===== src/rtl/can_crc_ctrl.sv =====
// Receive-side CRC sequencer for Classical CAN / CAN FD: drives the CRC engine,
// checks the FD stuff-count field and compares the received CRC sequence.
module can_crc_ctrl #(
    parameter int Tp = 1
) (
    input  logic        clk,
    input  logic        rst,
    input  logic        sample_point,
    input  logic        rx_bit,
    input  logic        rx_stuff,
    input  logic        sof,
    input  logic        crc_field_start,
    input  logic        fdf,
    input  logic [3:0]  dlc,
    input  logic        abort,
    input  logic [14:0] crc_15_i,
    input  logic [16:0] crc_17_i,
    input  logic [20:0] crc_21_i,
    output logic        crc_initialize,
    output logic        crc_enable,
    output logic        crc_data,
    output logic        crc_stuff_bit,
    output logic [1:0]  crc_sel,
    output logic        busy,
    output logic        crc_check_done,
    output logic        crc_err,
    output logic        stuff_cnt_err
);

    typedef enum logic [2:0] {
        IDLE  = 3'd0,
        CALC  = 3'd1,
        SCNT  = 3'd2,
        RXCRC = 3'd3,
        CHECK = 3'd4
    } state_t;

    state_t      r_state;
    state_t      w_state_nxt;
    logic [2:0]  r_stuff_cnt;
    logic [4:0]  r_bit_cnt;
    logic [19:0] r_rx_crc;
    logic [1:0]  r_crc_sel;
    logic        r_scnt_mis;
    logic        r_check_done;
    logic        r_crc_err;
    logic        r_stuff_cnt_err;

    logic        w_sof_sp;
    logic        w_cfs_calc;
    logic [1:0]  w_sel_new;
    logic [1:0]  w_sel_eff;
    logic [4:0]  w_last_idx;
    logic        w_in_field;
    state_t      w_fstate;
    logic [4:0]  w_cnt_base;
    logic        w_mis_base;
    logic [20:0] w_rx_crc_shift;
    logic        w_take;
    logic [2:0]  w_gray;
    logic [3:0]  w_scnt_vec;
    logic        w_scnt_exp;
    logic        w_scnt_bad;
    logic        w_crc_mis;

    // The crc_field_start sample is handled as the first field bit of the
    // state being entered, so the CALC case uses freshly cleared bases.
    always_comb begin
        w_sof_sp   = sof & sample_point;
        w_cfs_calc = sample_point & crc_field_start & (r_state == CALC);

        w_sel_new = 2'd0;
        if (fdf) begin
            w_sel_new = (dlc <= 4'd10) ? 2'd1 : 2'd2;
        end
        w_sel_eff = (r_state == CALC) ? w_sel_new : r_crc_sel;

        case (w_sel_eff)
            2'd0:    w_last_idx = 5'd14;
            2'd1:    w_last_idx = 5'd16;
            default: w_last_idx = 5'd20;
        endcase

        w_in_field = (r_state == SCNT) || (r_state == RXCRC) ||
                     ((r_state == CALC) && crc_field_start);
        w_fstate   = r_state;
        w_cnt_base = r_bit_cnt;
        w_mis_base = r_scnt_mis;
        w_rx_crc_shift = {r_rx_crc, rx_bit};
        if (r_state == CALC) begin
            w_fstate       = fdf ? SCNT : RXCRC;
            w_cnt_base     = 5'd0;
            w_mis_base     = 1'b0;
            w_rx_crc_shift = {20'd0, rx_bit};
        end

        w_take = sample_point & w_in_field & ~rx_stuff & ~sof & ~abort;

        w_gray     = {r_stuff_cnt[2], r_stuff_cnt[2] ^ r_stuff_cnt[1],
                      r_stuff_cnt[1] ^ r_stuff_cnt[0]};
        w_scnt_vec = {w_gray, ^w_gray};
        w_scnt_exp = w_scnt_vec[2'd3 - w_cnt_base[1:0]];
        w_scnt_bad = w_mis_base | (rx_bit != w_scnt_exp);

        case (w_sel_eff)
            2'd0:    w_crc_mis = (w_rx_crc_shift[14:0] != crc_15_i);
            2'd1:    w_crc_mis = (w_rx_crc_shift[16:0] != crc_17_i);
            default: w_crc_mis = (w_rx_crc_shift[20:0] != crc_21_i);
        endcase
    end

    always_comb begin
        w_state_nxt = r_state;
        if (abort) begin
            w_state_nxt = IDLE;
        end else if (w_sof_sp) begin
            w_state_nxt = CALC;
        end else begin
            case (r_state)
                IDLE:  w_state_nxt = IDLE;
                CALC:  if (w_cfs_calc) w_state_nxt = w_fstate;
                SCNT:  if (w_take && (w_cnt_base == 5'd3)) w_state_nxt = RXCRC;
                RXCRC: if (w_take && (w_cnt_base == w_last_idx)) w_state_nxt = CHECK;
                CHECK: w_state_nxt = IDLE;
                default: w_state_nxt = IDLE;
            endcase
        end
    end

    always_ff @(posedge clk or negedge rst) begin
        if (!rst) begin
            r_state         <= IDLE;
            r_stuff_cnt     <= 3'd0;
            r_bit_cnt       <= 5'd0;
            r_rx_crc        <= 20'd0;
            r_crc_sel       <= 2'd0;
            r_scnt_mis      <= 1'b0;
            r_check_done    <= 1'b0;
            r_crc_err       <= 1'b0;
            r_stuff_cnt_err <= 1'b0;
        end else begin
            r_state      <= w_state_nxt;
            r_check_done <= 1'b0;
            if (abort) begin
                r_bit_cnt       <= 5'd0;
                r_crc_err       <= 1'b0;
                r_stuff_cnt_err <= 1'b0;
            end else if (w_sof_sp) begin
                r_stuff_cnt     <= 3'd0;
                r_bit_cnt       <= 5'd0;
                r_crc_err       <= 1'b0;
                r_stuff_cnt_err <= 1'b0;
            end else if (sample_point) begin
                if ((r_state == CALC) && !crc_field_start && rx_stuff) begin
                    r_stuff_cnt <= r_stuff_cnt + 3'd1;
                end
                if (w_cfs_calc) begin
                    r_crc_sel  <= w_sel_new;
                    r_bit_cnt  <= 5'd0;
                    r_rx_crc   <= 20'd0;
                    r_scnt_mis <= 1'b0;
                end
                if (w_take) begin
                    if (w_fstate == SCNT) begin
                        if (w_cnt_base == 5'd3) begin
                            r_stuff_cnt_err <= w_scnt_bad;
                            r_bit_cnt       <= 5'd0;
                            r_scnt_mis      <= 1'b0;
                        end else begin
                            r_scnt_mis <= w_scnt_bad;
                            r_bit_cnt  <= w_cnt_base + 5'd1;
                        end
                    end else begin
                        r_rx_crc  <= w_rx_crc_shift[19:0];
                        r_bit_cnt <= w_cnt_base + 5'd1;
                        if (w_cnt_base == w_last_idx) begin
                            r_crc_err    <= w_crc_mis;
                            r_check_done <= 1'b1;
                            r_bit_cnt    <= 5'd0;
                        end
                    end
                end
            end
        end
    end

    // SOF is dominant, so it is never shifted even when it restarts a busy frame.
    assign crc_initialize = w_sof_sp;
    assign crc_enable     = sample_point & ~sof &
                            (((r_state == CALC) & ~crc_field_start) |
                             ((r_state == SCNT) & ~rx_stuff));
    assign crc_data       = rx_bit;
    assign crc_stuff_bit  = rx_stuff;
    assign crc_sel        = r_crc_sel;
    assign busy           = (r_state != IDLE);
    assign crc_check_done = r_check_done;
    assign crc_err        = r_crc_err;
    assign stuff_cnt_err  = r_stuff_cnt_err;

endmodule


===== config.mk =====
export PLATFORM = asap7
export DESIGN_NAME = can_crc_ctrl
export DESIGN_NICKNAME = d
export VERILOG_FILES = /design/src/rtl/can_crc_ctrl.sv
export SDC_FILE = /design/constraint.sdc
export NUM_CORES = 1
export LEC_CHECK = 0
export ABC_AREA = 1
export BUFFER_PORTS_ARGS = -buffer_cell BUFx2_ASAP7_75t_R
export CAP_MARGIN = 20
export CORE_MARGIN = 2
export CORE_UTILIZATION = 30
export CORNER = TC
export DETAILED_ROUTE_END_ITERATION = 6
export PLACE_DENSITY = 0.49
export SLEW_MARGIN = 20
export SYNTH_ARGS = -nofsm -noshare
export SYNTH_HDL_FRONTEND = slang
export SYNTH_SLANG_ARGS = --single-unit

===== constraint.sdc =====
# times in ps, capacitances in fF
create_clock -name clk -period 340 [get_ports clk]
set_input_delay 17 -clock clk [delete_from_list [all_inputs] [get_ports clk]]
set_output_delay 17 -clock clk [all_outputs]
set_load 1 [all_outputs]

# Yosys cells after proc, flatten, opt, wreduce, memory -nomap -nowiden
# Index checks and enable logic that the tools add are counted.
[classes]
add_sub_neg = 3
bitwise = 20
magnitude_cmp = 2
n_eq_ne = 15
n_reduce_logical = 26
n_mux = 54
[ops]
columns = ["operator", "count"]
rows = [
  ["2-to-1 mux 20 bit", 3],
  ["2-to-1 mux 5 bit", 9],
  ["2-to-1 mux 3 bit", 9],
  ["2-to-1 mux 1 bit", 25],
  ["2-to-1 mux 21 bit", 1],
  ["!= test 21 bit", 1],
  ["nonzero test 3 bit", 6],
  ["!= test 17 bit", 1],
  ["!= test 15 bit", 1],
  ["AND reduction 4 bit", 3],
  ["AND 1 bit", 11],
  ["case mux 5 bit (2 select lines)", 1],
  ["equality test 3 x 2 -> 1 bit (second input constant)", 3],
  ["case mux 3 bit (3 select lines)", 1],
  ["AND reduction 3 bit", 3],
  ["!= test 4 x 3 -> 1 bit (second input constant)", 2],
  ["2-to-1 mux 2 bit", 3],
  ["adder 5 x 1 -> 5 bit (second input constant)", 1],
  ["equality test 5 x 2 -> 1 bit (second input constant)", 1],
  ["equality test 5 bit", 1],
  ["logical AND 1 bit", 5],
  ["inverter 1 bit", 5],
  ["<= comparator 4 bit (second input constant)", 1],
  ["!= test 4 bit (second input constant)", 1],
  ["other kinds (18)", 22],
]
[word_totals]
register_bits = 37
in_bits = 66
elab_cells = 129

# Depth between registers and ports, before layout
# Gate-level depths: netlist of run 1.
[logic_depth]
word_depth = 13
mapped_depth = 13
depth_no_buf = 12

# Worst setup path before layout of run 1
# No wires, ideal clock.
[synth_path]
path_type = "register -> register"
from = "reg r_state[1]"
to = "reg r_state[1]"
setup_ps = 20.9
n_path_buf = 0
required_time_ps = 319.1
arrival_time_ps = 320.3
slack_ps = -1.2
stages_incl_launch_ff = 12
path_cell_list = "DFFASRHQNx1 -> NAND2x2 -> NOR2x2 -> NOR2x1 -> AOI21x1 -> NAND2x2 -> INVx2 -> OAI21x1 -> NOR2x1 -> NAND2x1 -> AOI21x1 -> NOR2x2"
[synth_via]
elab_chain_len = 10
word_cells_on_any_way = 29
[synth_rtl]
columns = ["element", "line", "source"]
rows = [
  ["from (decl)", "38", "state_t r_state;"],
  ["from (signal assigned)", "142", "r_state <= w_state_nxt;"],
  ["parallel branches: the longest is 10 deep, another holds case mux 5 bit (2 select lines)", "n/a", ""],
]
# Parallel ways; which one is timed is not known. The select of a mux whose other input is x is not followed.
# A chain may end at the register's enable or synchronous reset.

# Worst setup path in the final report of run 1
[layout_path]
from = "reg r_state[2]"
to = "reg r_state[1]"
# Same word-level chain as after synthesis.

==> metrics.txt, run 1 <==
# TYPE chip_impl_metric gauge
chip_impl_metric{name="synth_top_cell_area_share",unit="%"} 28.8
chip_impl_metric{name="tightest_slew",unit="ps"} 174
chip_impl_metric{name="top_level_ports",unit=""} 76
chip_impl_info{name="yosys-top-cells-area",value="DFFASRHQNx1 (29%), XOR2x2 (16%), NAND2x1 (7.7%), NOR2x1 (7.5%), OAI21x1 (6.5%)"} 1
chip_impl_metric{name="final_antenna_net_count",unit=""} 0
chip_impl_metric{name="cellLeakagePower",unit="nW"} 44.4
chip_impl_metric{name="setup_violations",unit=""} 0
chip_impl_metric{name="port_buffers",unit=""} 75
chip_impl_metric{name="clk_pin_slew",unit="ps"} 25
chip_impl_metric{name="number_of_buffers_on_the_longest_clock_path",unit=""} 2
chip_impl_metric{name="grtUsageTotal",unit="%"} 5.22
chip_impl_info{name="grt_setup_unrepaired",value="yes"} 1
chip_impl_metric{name="slew_headroom",unit="%"} 45.5
chip_impl_metric{name="area_growth_syn_to_layout",unit="%"} 26.1
chip_impl_metric{name="numClockSinks",unit=""} 37
chip_impl_info{name="critical_path.startpoint_type",value="register"} 1
chip_impl_metric{name="power.density",unit="nW/um^2"} 9470
chip_impl_metric{name="grt_overflow",unit=""} 0
chip_impl_metric{name="final_util",unit="%"} 39.0
chip_impl_metric{name="postSynthRegisterBits",unit=""} 37
chip_impl_metric{name="final.hold.worst_slack",unit="ps"} 4.31
chip_impl_metric{name="irDropWorstVdd",unit="uV"} 2630
chip_impl_metric{name="synth_area",unit="um^2"} 48.8
chip_impl_metric{name="sw_frac_of_total",unit="%"} 46.9
chip_impl_info{name="critical_path.reg2reg.startpoint",value="r_state[2]"} 1
chip_impl_info{name="synthDominantAreaCellType",value="DFFASRHQNx1"} 1
chip_impl_metric{name="post-route-period-util",unit="%"} 98.1
chip_impl_metric{name="power_report.internal_total",unit="mW"} 0.309
chip_impl_metric{name="cts_inserted_buffers",unit=""} 5
chip_impl_metric{name="ctsHtreeMaxLevel",unit=""} 2
chip_impl_metric{name="synthDistinctLibCells",unit=""} 30
chip_impl_info{name="largest_family_of_logic_cells_by_synthesized_area",value="simple AND/OR/NAND/NOR gates"} 1
chip_impl_info{name="synth_most_common_cell",value="INVx1"} 1
chip_impl_metric{name="wirelength",unit="um"} 1210
chip_impl_metric{name="grt_pass1_wl",unit="um"} 1860
chip_impl_info{name="clock_tree.root_cell",value="BUFx4"} 1
chip_impl_metric{name="asyncSetResetFlopFracSynth",unit="%"} 100
chip_impl_metric{name="core",unit="um^2"} 158
chip_impl_metric{name="grt_pass1_vias",unit=""} 3514
chip_impl_metric{name="synth-compound-area-share",unit="%"} 18.2
chip_impl_metric{name="clock_power_share",unit="%"} 15.1
chip_impl_metric{name="drt_iter0_markers",unit=""} 72
chip_impl_metric{name="synth-seq-area-share",unit="%"} 28.8
chip_impl_metric{name="r2r_slack",unit="ps"} 6
chip_impl_metric{name="reg2regPathDepth",unit=""} 12
chip_impl_metric{name="detail_route.first_pass.iterations",unit=""} 4
chip_impl_metric{name="seqPwrFrac",unit="%"} 20.5
chip_impl_info{name="reg_to_reg_critical_path_endpoint",value="r_state[1]"} 1
chip_impl_metric{name="place_worst_setup_slack",unit="ps"} -1.73
chip_impl_metric{name="synth_xor_area_share",unit="%"} 19.4
chip_impl_metric{name="drive_above_1_share",unit="%"} 39.5
chip_impl_metric{name="hpwlAfterDp",unit="um"} 992
chip_impl_metric{name="final.min_clock_period",unit="ps"} 334
chip_impl_metric{name="synth_fa_ha_area_share",unit="%"} 0
chip_impl_metric{name="switching_power",unit="mW"} 0.273
chip_impl_info{name="worst-setup-path-type",value="reg -> reg"} 1
chip_impl_info{name="worstHoldPathType",value="in -> async"} 1
chip_impl_metric{name="drt-wirelength-per-cell",unit="um"} 2.00
chip_impl_metric{name="synth_area_per_cell",unit="um^2"} 0.130
chip_impl_info{name="status",value="complete, no violations"} 1
chip_impl_metric{name="setup_slack",unit="ps"} 6.40
chip_impl_metric{name="timing.critical_path.arrival",unit="ps"} 377
chip_impl_metric{name="max_clock_freq",unit="GHz"} 3.00
chip_impl_metric{name="antennaDiodeCount",unit=""} 0
chip_impl_metric{name="gp_congestion",unit=""} 0.552
chip_impl_metric{name="finalHoldViolations",unit=""} 0
chip_impl_metric{name="synth-warning-count",unit=""} 1
chip_impl_metric{name="clkLatencyLatePin",unit="ps"} 57
chip_impl_metric{name="die_h",unit="um"} 16.8
chip_impl_metric{name="power.share.combinational",unit="%"} 64.4
chip_impl_metric{name="die_outline_area",unit="um^2"} 281
chip_impl_metric{name="finalClockSkew",unit="ps"} 3.02
chip_impl_metric{name="drv_slew",unit=""} 0
chip_impl_metric{name="required",unit="ps"} 383
chip_impl_metric{name="crit_path_max_fanout",unit=""} 6
chip_impl_metric{name="syn_inst",unit=""} 374
chip_impl_metric{name="synth-simple-area-share",unit="%"} 26.1
chip_impl_info{name="commonest_register_cell_after_synthesis",value="DFFASRHQNx1"} 1
chip_impl_metric{name="cap_violations",unit=""} 0
chip_impl_metric{name="start_util",unit="%"} 31.0
chip_impl_metric{name="vias_per_cell",unit=""} 6.09
chip_impl_metric{name="totalPowerFinal",unit="mW"} 0.582
chip_impl_metric{name="num_rows",unit=""} 46
chip_impl_metric{name="die_x",unit="um"} 16.8
chip_impl_metric{name="final_net_count",unit=""} 576
chip_impl_metric{name="tns",unit="ps"} 0
chip_impl_metric{name="grt_max_degree",unit=""} 38
chip_impl_metric{name="drc",unit=""} 0
chip_impl_metric{name="via_count",unit=""} 3671
chip_impl_info{name="worst_setup_path_end_kind",value="register"} 1
chip_impl_info{name="tritoncts",value="built"} 1
chip_impl_info{name="ys_top_cells_by_count",value="INVx1 (52), XOR2x2 (48), NAND2x1 (43), NOR2x1 (42), DFFASRHQNx1 (37)"} 1
==> state kept, by name, indices dropped and copies added (netlist names) <==
signal          cells
r_stuff_cnt         3
crc_sel             2
r_bit_cnt           5
r_rx_crc           20
crc_check_done      1
r_scnt_mis          1
r_state             3
stuff_cnt_err       1
crc_err             1
==> layout by cell type (no fill, tap or decap) <==
master       netlist  final
NOR2x1            42     41
NAND2x2            6      9
XNOR2x2           10     10
BUFx8              0      1
AO21x1             9      8
OAI22x1            5      5
DFFASRHQNx1       37     37
OA21x2             6      6
BUFx4              0      5
XOR2x2            48     48
NAND2x1           43     40
AND2x2             5      5
AO21x2             0      1
OR4x1              1      1
NAND3x1            6      6
XOR2x1             1      1
INVx2              5      5
AND3x1            11     11
OR3x1              7      7
INVx4              0      1
NOR3x2             1      1
BUFx6f             1      4
NOR3x1             2      2
BUFx3              3     19
AO32x1            21     21
INVx1             52     52
AOI21x1           10     10
OAI21x1           27     27
AND4x1             3      3
INVx3              1      2
BUFx12f            0      1
NOR2x2             3      4
BUFx2              6     80
TIEHIx1            1     37
==> metal layers <==
layer | routed length [um] | vias to the layer above | global-route usage, %
M1 | - | 1445 | -
M2 | 512 | 2013 | 11.8
M3 | 530 | 162 | 9.60
M4 | 81 | 51 | 1.64
M5 | 83 | 0 | 2.57
M6 | 0 | 0 | 0
M7 | 0 | - | 0
==> worst max-delay path, stage by stage (launching register included) <==
cell	delay, ps
DFFASRHQNx1	79
NAND3x1	38
BUFx6f	30
NAND2x2	16
NOR2x2	16
NAND2x1	18
NOR2x1	16
OAI21x1	17
AOI21x1	19
INVx1	15
OAI21x1	20
NOR2x1	20
NOR2x2	11
==> stage by stage <==
stage	cells	area, um^2
floorplan	410	50.4
global placement	585	59.4
detailed placement	585	59.4
CTS	598	60.7
global route	603	61.5
finish	603	61.5
==> cells by family (layout without fill, tap and decap cells) <==
logic type,after synthesis,in the layout
xor+xnor,59,59
buf+inv,69,170
simple gates,130,130
other cells,1,37
flops,37,37
compound gates,78,78
==> power groups by stage <==
stage	sequential, mW	combinational [mW]	clock (mW)
after floorplan	0.123	0.269	0
after global placement	0.123	0.355	0
after detailed placement	0.124	0.356	0
after CTS	0.119	0.362	0.0892
after global routing	0.121	0.396	0.0941
final	0.119	0.375	0.0877
==> cell type report <==
| type | instances | area [um^2] |
|---|---|---|
| well taps | 92 | 2.68 |
| flip-flops and latches | 37 | 14.0 |
| repair buffers | 104 | 8.34 |
| fillers | 829 | 96.1 |
| inverters | 58 | 2.64 |
| clock inverters | 2 | 0.160 |
| tie cells | 37 | 1.62 |
| clock buffers | 6 | 0.685 |
| multi-input cells | 267 | 31.4 |
==> what timing repair did <==
action                                  CTS  global route
gates cloned                              0             1
endpoints found under the hold margin    41             0
setup buffers                             1             4
gates resized for setup                   0             9
hold buffers                              4             0
pin swaps                                 0             6
endpoints found under the setup margin    2            27
==> worst max path at each step <==
stage                    start          to  slack (ps)  cells past startpoint
floorplan           r_state[1]  r_state[1]           1                     11
global placement    r_state[0]     crc_err           1                     12
detailed placement  r_state[0]     crc_err          -2                     12
CTS                 r_state[2]     crc_err           3                     11
global route        r_state[2]  r_state[1]          -5                     12
finish              r_state[2]  r_state[1]           6                     12
Power figures use the tool's default switching activity.
==> run 2, diff against run 1 <==
ABC_AREA = default   (was 1)
==> metrics.txt, run 2 <==
# TYPE chip_impl_metric gauge
chip_impl_info{name="status",value="complete, but fails checks"} 1
chip_impl_info{name="failing_checks",value="negative hold slack"} 1
chip_impl_info{name="worstHoldPathType",value="in -> async"} 1
chip_impl_metric{name="detail_route.first_pass.iterations",unit=""} 4
chip_impl_metric{name="port_buffers",unit=""} 75
chip_impl_metric{name="syn_inst",unit=""} 388
chip_impl_metric{name="via_count",unit=""} 4298
chip_impl_metric{name="grt_pass1_vias",unit=""} 3853
chip_impl_metric{name="die_h",unit="um"} 16.8
chip_impl_info{name="tritoncts",value="built"} 1
chip_impl_metric{name="finalHoldViolations",unit=""} 2
chip_impl_info{name="reg_top3",value="r_rx_crc: 20 flops, r_bit_cnt: 5 flops"} 1
chip_impl_metric{name="drc",unit=""} 0
chip_impl_metric{name="slew_headroom",unit="%"} 42.5
chip_impl_info{name="final_common_cell",value="BUFx2"} 1
chip_impl_metric{name="grtUsageTotal",unit="%"} 6.27
chip_impl_metric{name="crit_path_max_fanout",unit=""} 23
chip_impl_info{name="critical_path.startpoint_type",value="register"} 1
chip_impl_info{name="synthDominantAreaCellType",value="DFFASRHQNx1"} 1
chip_impl_metric{name="number_of_buffers_on_the_longest_clock_path",unit=""} 2
chip_impl_metric{name="power.density",unit="nW/um^2"} 9640
chip_impl_info{name="reg_to_reg_critical_path_endpoint",value="crc_err"} 1
chip_impl_metric{name="timing.critical_path.arrival",unit="ps"} 385
chip_impl_info{name="final_cell_mix",value="BUFx2 (79), INVx1 (47), DFFASRHQNx1 (37), TIEHIx1 (37), AO21x1 (35)"} 1
chip_impl_metric{name="cellLeakagePower",unit="nW"} 44.4
chip_impl_metric{name="drive_above_1_share",unit="%"} 34.5
chip_impl_metric{name="asyncSetResetFlopFracSynth",unit="%"} 100
chip_impl_metric{name="required",unit="ps"} 393
chip_impl_metric{name="start_util",unit="%"} 30.9
chip_impl_metric{name="grt_max_degree",unit=""} 38
chip_impl_metric{name="drv_slew",unit=""} 0
chip_impl_metric{name="ctsHtreeMaxLevel",unit=""} 2
chip_impl_metric{name="final_util",unit="%"} 37.6
chip_impl_info{name="largest_register",value="r_rx_crc"} 1
chip_impl_metric{name="hpwlAfterDp",unit="um"} 1180
chip_impl_metric{name="die_x",unit="um"} 16.8
chip_impl_metric{name="postSynthRegisterBits",unit=""} 37
chip_impl_metric{name="core",unit="um^2"} 158
chip_impl_info{name="worst_setup_path_end_kind",value="register"} 1
chip_impl_metric{name="tns",unit="ps"} 0
chip_impl_info{name="commonest_register_cell_after_synthesis",value="DFFASRHQNx1"} 1
chip_impl_metric{name="final.min_clock_period",unit="ps"} 332
chip_impl_metric{name="placedCellCount",unit=""} 586
chip_impl_info{name="worst-setup-path-type",value="reg -> reg"} 1
chip_impl_metric{name="reg2regPathDepth",unit=""} 7
chip_impl_metric{name="grt_overflow",unit=""} 0
chip_impl_metric{name="numClockSinks",unit=""} 37
chip_impl_metric{name="die_outline_area",unit="um^2"} 281
chip_impl_metric{name="drt_iter0_markers",unit=""} 112
chip_impl_metric{name="clk_pin_slew",unit="ps"} 22
chip_impl_metric{name="finalClockSkew",unit="ps"} 3.62
chip_impl_metric{name="drt-wirelength-per-cell",unit="um"} 2.50
chip_impl_metric{name="flip_flop_count_of_the_largest_register_all_copies_and_words_added",unit=""} 20
chip_impl_metric{name="synth-seq-area-share",unit="%"} 28.8
chip_impl_metric{name="num_rows",unit=""} 46
chip_impl_info{name="ys_top_cells_by_count",value="INVx1 (47), DFFASRHQNx1 (37), AO21x1 (35), OR3x1 (29), OAI22x1 (28)"} 1
chip_impl_metric{name="wirelength",unit="um"} 1490
chip_impl_metric{name="setup_violations",unit=""} 0
chip_impl_metric{name="irDropWorstVdd",unit="uV"} 2270
chip_impl_metric{name="final_antenna_net_count",unit=""} 0
chip_impl_metric{name="post_dp_cell_area",unit="um^2"} 58.3
chip_impl_info{name="yosys-top-cells-area",value="DFFASRHQNx1 (29%), OAI22x1 (8.4%), AO21x1 (6.3%), OR3x1 (5.2%), OA21x2 (4.4%)"} 1
chip_impl_metric{name="synth_area_per_cell",unit="um^2"} 0.126
chip_impl_metric{name="synth-warning-count",unit=""} 1
chip_impl_info{name="synth_most_common_cell",value="INVx1"} 1
chip_impl_metric{name="area_growth_syn_to_layout",unit="%"} 21.6
chip_impl_metric{name="synth_top_cell_area_share",unit="%"} 28.8
chip_impl_metric{name="top_level_ports",unit=""} 76
chip_impl_metric{name="final_net_count",unit=""} 570
chip_impl_metric{name="max_clock_freq",unit="GHz"} 3.01
chip_impl_metric{name="tightest_slew",unit="ps"} 184
chip_impl_info{name="critical_path.reg2reg.startpoint",value="r_state[2]"} 1
chip_impl_metric{name="r2r_slack",unit="ps"} 8
chip_impl_metric{name="vias_per_cell",unit=""} 7.21
chip_impl_metric{name="synth_area",unit="um^2"} 48.8
chip_impl_metric{name="synthDistinctLibCells",unit=""} 39
chip_impl_info{name="clock_tree.root_cell",value="BUFx4"} 1
chip_impl_metric{name="cts_inserted_buffers",unit=""} 5
chip_impl_metric{name="clkLatencyLatePin",unit="ps"} 57
chip_impl_metric{name="final.hold.worst_slack",unit="ps"} -0.983
chip_impl_info{name="grt_setup_unrepaired",value="no"} 1
chip_impl_metric{name="grt_pass1_wl",unit="um"} 2210
chip_impl_metric{name="post-route-period-util",unit="%"} 97.7
chip_impl_metric{name="cap_violations",unit=""} 0
chip_impl_metric{name="final_area",unit="um^2"} 59.3
chip_impl_metric{name="gp_congestion",unit=""} 0.581
chip_impl_metric{name="layoutNonFillerInstCount",unit=""} 596
chip_impl_metric{name="antennaDiodeCount",unit=""} 0
[run 2: cell types whose count changed after synthesis, moves of 22 or more]
cell,before,now
XOR2x2,48,6
NOR2x1,42,12
OAI22x1,5,28
OR3x1,7,29
NAND2x1,43,18
AO21x1,9,35
[run 2: stage by stage]
stage	total power [mW]	setup WS [ps]
2_1_floorplan	0.423	14.9
3_3_place_gp	0.490	12.6
3_5_place_dp	0.489	10.6
4_1_cts	0.573	8.53
5_1_grt	0.596	0.538
6_report	0.572	7.83
[run 2: logic make-up (layout without fill, tap and decap cells)]
logic type | Yosys count | after routing | share of synthesized area [%]
other | 1 | 37 | 0.0897
flip-flops | 37 | 37 | 28.8
buffers and inverters | 76 | 156 | 9.30
XOR/XNOR | 18 | 18 | 6.01
AO/OA/AOI/OAI | 138 | 138 | 33.3
AND/OR/NAND/NOR | 118 | 118 | 22.5
[run 2: worst max path at each step]
stage / from / to / slack [ps] / cells past startpoint
floorplan: r_state[0] / r_bit_cnt[1] / 15 / 8
global placement: r_state[2] / crc_err / 13 / 7
detailed placement: r_state[2] / crc_err / 11 / 7
CTS: r_state[2] / crc_err / 9 / 7
global route: r_state[2] / crc_err / 0.5 / 7
finish: r_state[2] / crc_err / 8 / 7
[run 2: layout make-up]
class / instances / area (um^2)
sequential: 37 / 14.0
timing repair buffer: 101 / 7.87
tie: 37 / 1.62
clock buffer: 7 / 0.758
tap: 92 / 2.68
inverter: 48 / 2.11
multi-input combinational: 274 / 30.2
fill: 843 / 98.3
[run 2: critical path: stages, from the launching register on]
cell         delay, ps
DFFASRHQNx1         72
AND2x6              41
AND2x6              37
OA21x2              30
OR5x1               45
OR5x1               45
AO22x1              28
OA31x2              24
[run 2: repair_timing]
item / in CTS / in global routing
endpoints found under the setup margin: 0 / 1
hold endpoints to repair: 39 / 0
gates resized for setup: 0 / 2
hold buffers: 3 / 0
setup buffers: 0 / 0
[run 2: power breakdown]
part           internal (mW)  leakage, nW  switching, mW
sequential             0.151         6.47         0.0495
combinational          0.154         37.0          0.134
clock                 0.0393        0.904         0.0438
[run 2: metal layers]
layer  part of all wire [%]  track usage (%)  up-vias  wire, um
M7                        0                0        -         0
M6                        0                0        0         0
M5                      3.6             1.76        0        54
M4                       11             2.77       36       164
M3                       42             10.9      283       624
M2                       43             15.3     2383       645
M1                        -                -     1596         -
==> run 3, diff against run 2 <==
RECOVER_POWER = 100   (was default)
==> metrics.txt, run 3 (synthesis gave the netlist of run 2 again) <==
# TYPE chip_impl_metric gauge
chip_impl_metric{name="m4_wirelength",unit="um"} 167
chip_impl_metric{name="clock_power_share",unit="%"} 14.6
chip_impl_metric{name="switching_power",unit="mW"} 0.228
chip_impl_metric{name="cts_inserted_buffers",unit=""} 5
chip_impl_metric{name="required",unit="ps"} 394
chip_impl_metric{name="final_util",unit="%"} 37.5
chip_impl_info{name="final_common_cell",value="BUFx2"} 1
chip_impl_metric{name="max_clock_freq",unit="GHz"} 3.01
chip_impl_metric{name="grt_pass1_wl",unit="um"} 2210
chip_impl_metric{name="number_of_buffers_on_the_longest_clock_path",unit=""} 2
chip_impl_metric{name="place_worst_setup_slack",unit="ps"} 10.6
chip_impl_metric{name="final.hold.worst_slack",unit="ps"} -1.44
chip_impl_metric{name="grt_max_degree",unit=""} 38
chip_impl_metric{name="sw_frac_of_total",unit="%"} 39.9
chip_impl_info{name="status",value="complete, but fails checks"} 1
chip_impl_metric{name="totalPowerFinal",unit="mW"} 0.571
chip_impl_metric{name="final_area",unit="um^2"} 59.2
chip_impl_metric{name="cap_violations",unit=""} 0
chip_impl_metric{name="antennaDiodeCount",unit=""} 0
chip_impl_metric{name="tns",unit="ps"} 0
chip_impl_metric{name="port_buffers",unit=""} 75
chip_impl_metric{name="cellLeakagePower",unit="nW"} 43.9
chip_impl_metric{name="die_outline_area",unit="um^2"} 281
chip_impl_metric{name="timing.critical_path.arrival",unit="ps"} 387
chip_impl_metric{name="gp_congestion",unit=""} 0.581
chip_impl_metric{name="grt_pass1_vias",unit=""} 3853
chip_impl_info{name="clock_tree.root_cell",value="BUFx4"} 1
chip_impl_metric{name="numClockSinks",unit=""} 37
chip_impl_metric{name="slew_headroom",unit="%"} 42.3
chip_impl_metric{name="seqPwrFrac",unit="%"} 35.1
chip_impl_info{name="largest_register",value="r_rx_crc"} 1
chip_impl_metric{name="power.share.combinational",unit="%"} 50.3
chip_impl_metric{name="routed-wl-m3",unit="um"} 623
chip_impl_metric{name="clkLatencyLatePin",unit="ps"} 58
chip_impl_metric{name="drv_slew",unit=""} 0
chip_impl_metric{name="finalHoldViolations",unit=""} 3
chip_impl_metric{name="drc",unit=""} 0
chip_impl_metric{name="via_count",unit=""} 4313
chip_impl_info{name="worst_setup_path_end_kind",value="register"} 1
chip_impl_metric{name="post_dp_cell_area",unit="um^2"} 58.3
chip_impl_metric{name="die_x",unit="um"} 16.8
chip_impl_info{name="failing_checks",value="negative hold slack"} 1
chip_impl_metric{name="num_rows",unit=""} 46
chip_impl_metric{name="final.min_clock_period",unit="ps"} 332
chip_impl_metric{name="finalClockSkew",unit="ps"} 3.60
chip_impl_info{name="critical_path.startpoint_type",value="register"} 1
chip_impl_metric{name="post-route-period-util",unit="%"} 97.8
chip_impl_metric{name="detail_route.first_pass.iterations",unit=""} 3
chip_impl_metric{name="drt_iter0_markers",unit=""} 93
chip_impl_metric{name="power.density",unit="nW/um^2"} 9660
chip_impl_metric{name="die_h",unit="um"} 16.8
chip_impl_metric{name="crit_path_max_fanout",unit=""} 23
chip_impl_metric{name="hpwlAfterDp",unit="um"} 1180
chip_impl_info{name="worstHoldPathType",value="in -> async"} 1
chip_impl_metric{name="grt_overflow",unit=""} 0
chip_impl_metric{name="irDropWorstVdd",unit="uV"} 2270
chip_impl_info{name="tritoncts",value="built"} 1
chip_impl_metric{name="final_net_count",unit=""} 570
chip_impl_metric{name="layoutNonFillerInstCount",unit=""} 596
chip_impl_metric{name="drt-wirelength-per-cell",unit="um"} 2.49
chip_impl_metric{name="power_report.internal_total",unit="mW"} 0.343
chip_impl_metric{name="final_antenna_net_count",unit=""} 0
chip_impl_metric{name="top_level_ports",unit=""} 76
chip_impl_metric{name="area_growth_syn_to_layout",unit="%"} 21.3
chip_impl_metric{name="placedCellCount",unit=""} 586
chip_impl_metric{name="flip_flop_count_of_the_largest_register_all_copies_and_words_added",unit=""} 20
chip_impl_metric{name="clk_pin_slew",unit="ps"} 22
chip_impl_info{name="grt_setup_unrepaired",value="no"} 1
chip_impl_metric{name="ctsHtreeMaxLevel",unit=""} 2
chip_impl_info{name="reg_top3",value="r_rx_crc: 20 flops, r_bit_cnt: 5 flops"} 1
chip_impl_info{name="worst-setup-path-type",value="reg -> reg"} 1
chip_impl_metric{name="grtUsageTotal",unit="%"} 6.27
chip_impl_metric{name="tightest_slew",unit="ps"} 185
chip_impl_metric{name="wirelength",unit="um"} 1490
chip_impl_metric{name="drive_above_1_share",unit="%"} 34.3
chip_impl_info{name="final_cell_mix",value="BUFx2 (83), INVx1 (47), DFFASRHQNx1 (37), TIEHIx1 (37), AO21x1 (36)"} 1
chip_impl_metric{name="setup_slack",unit="ps"} 7.51
chip_impl_metric{name="core",unit="um^2"} 158
chip_impl_metric{name="setup_violations",unit=""} 0
chip_impl_metric{name="detail_route.wirelength.m2",unit="um"} 638
chip_impl_metric{name="reg2regPathDepth",unit=""} 7
chip_impl_metric{name="number_of_setup_buffers_added_after_cts",unit=""} 0
chip_impl_metric{name="vias_per_cell",unit=""} 7.24
chip_impl_metric{name="start_util",unit="%"} 30.9
run 3: critical path, stage by stage, from the launching register on:
cell         delay [ps]
DFFASRHQNx1          72
AND2x6               41
AND2x6               37
OA21x2               30
OR5x1                45
OR5x1                45
AO22x1               28
OA31x2               24
run 3: routing by layer:
layer	global-route usage [%]	up-vias	share of wire, %
M7	0	-	0
M5	1.76	0	3.8
M1	-	1596	-
M2	15.3	2408	43
M3	10.9	273	42
M6	0	0	0
M4	2.77	36	11
run 3: timing repair:
item	in CTS	in global routing
hold buffers	3	0
hold endpoints to repair	39	0
setup endpoints to repair	0	1
gates resized for setup	0	2
run 3: area by class of cell:
cell class,instances,area (um^2)
inverters,48,2.11
flip-flops and latches,37,14.0
well taps,92,2.68
fillers,844,98.4
tie cells,37,1.62
clock buffers,7,0.758
repair buffers,101,7.76
multi-input cells,274,30.2
run 3: power by group through the flow:
stage	registers (mW)	clock network [mW]	logic, mW
after CTS	0.201	0.0852	0.287
final	0.200	0.0834	0.288
after floorplan	0.185	0	0.238
after detailed placement	0.204	0	0.285
after global routing	0.203	0.0906	0.301
after global placement	0.204	0	0.286
run 3: final timing paths:
| check | from | end | slack [ps] |
|---|---|---|---|
| min in group clk | abort | r_stuff_cnt[2] | 7 |
| worst max-delay path | r_state[2] | crc_err | 8 |
| worst max register to register | r_state[2] | crc_err | 8 |
| max in group asynchronous | rst | r_stuff_cnt[0] | 297 |
| worst min register to register | crc_sel[0] | crc_sel[0] | 65 |
| worst min-delay path | rst | r_rx_crc[10] | -1 |
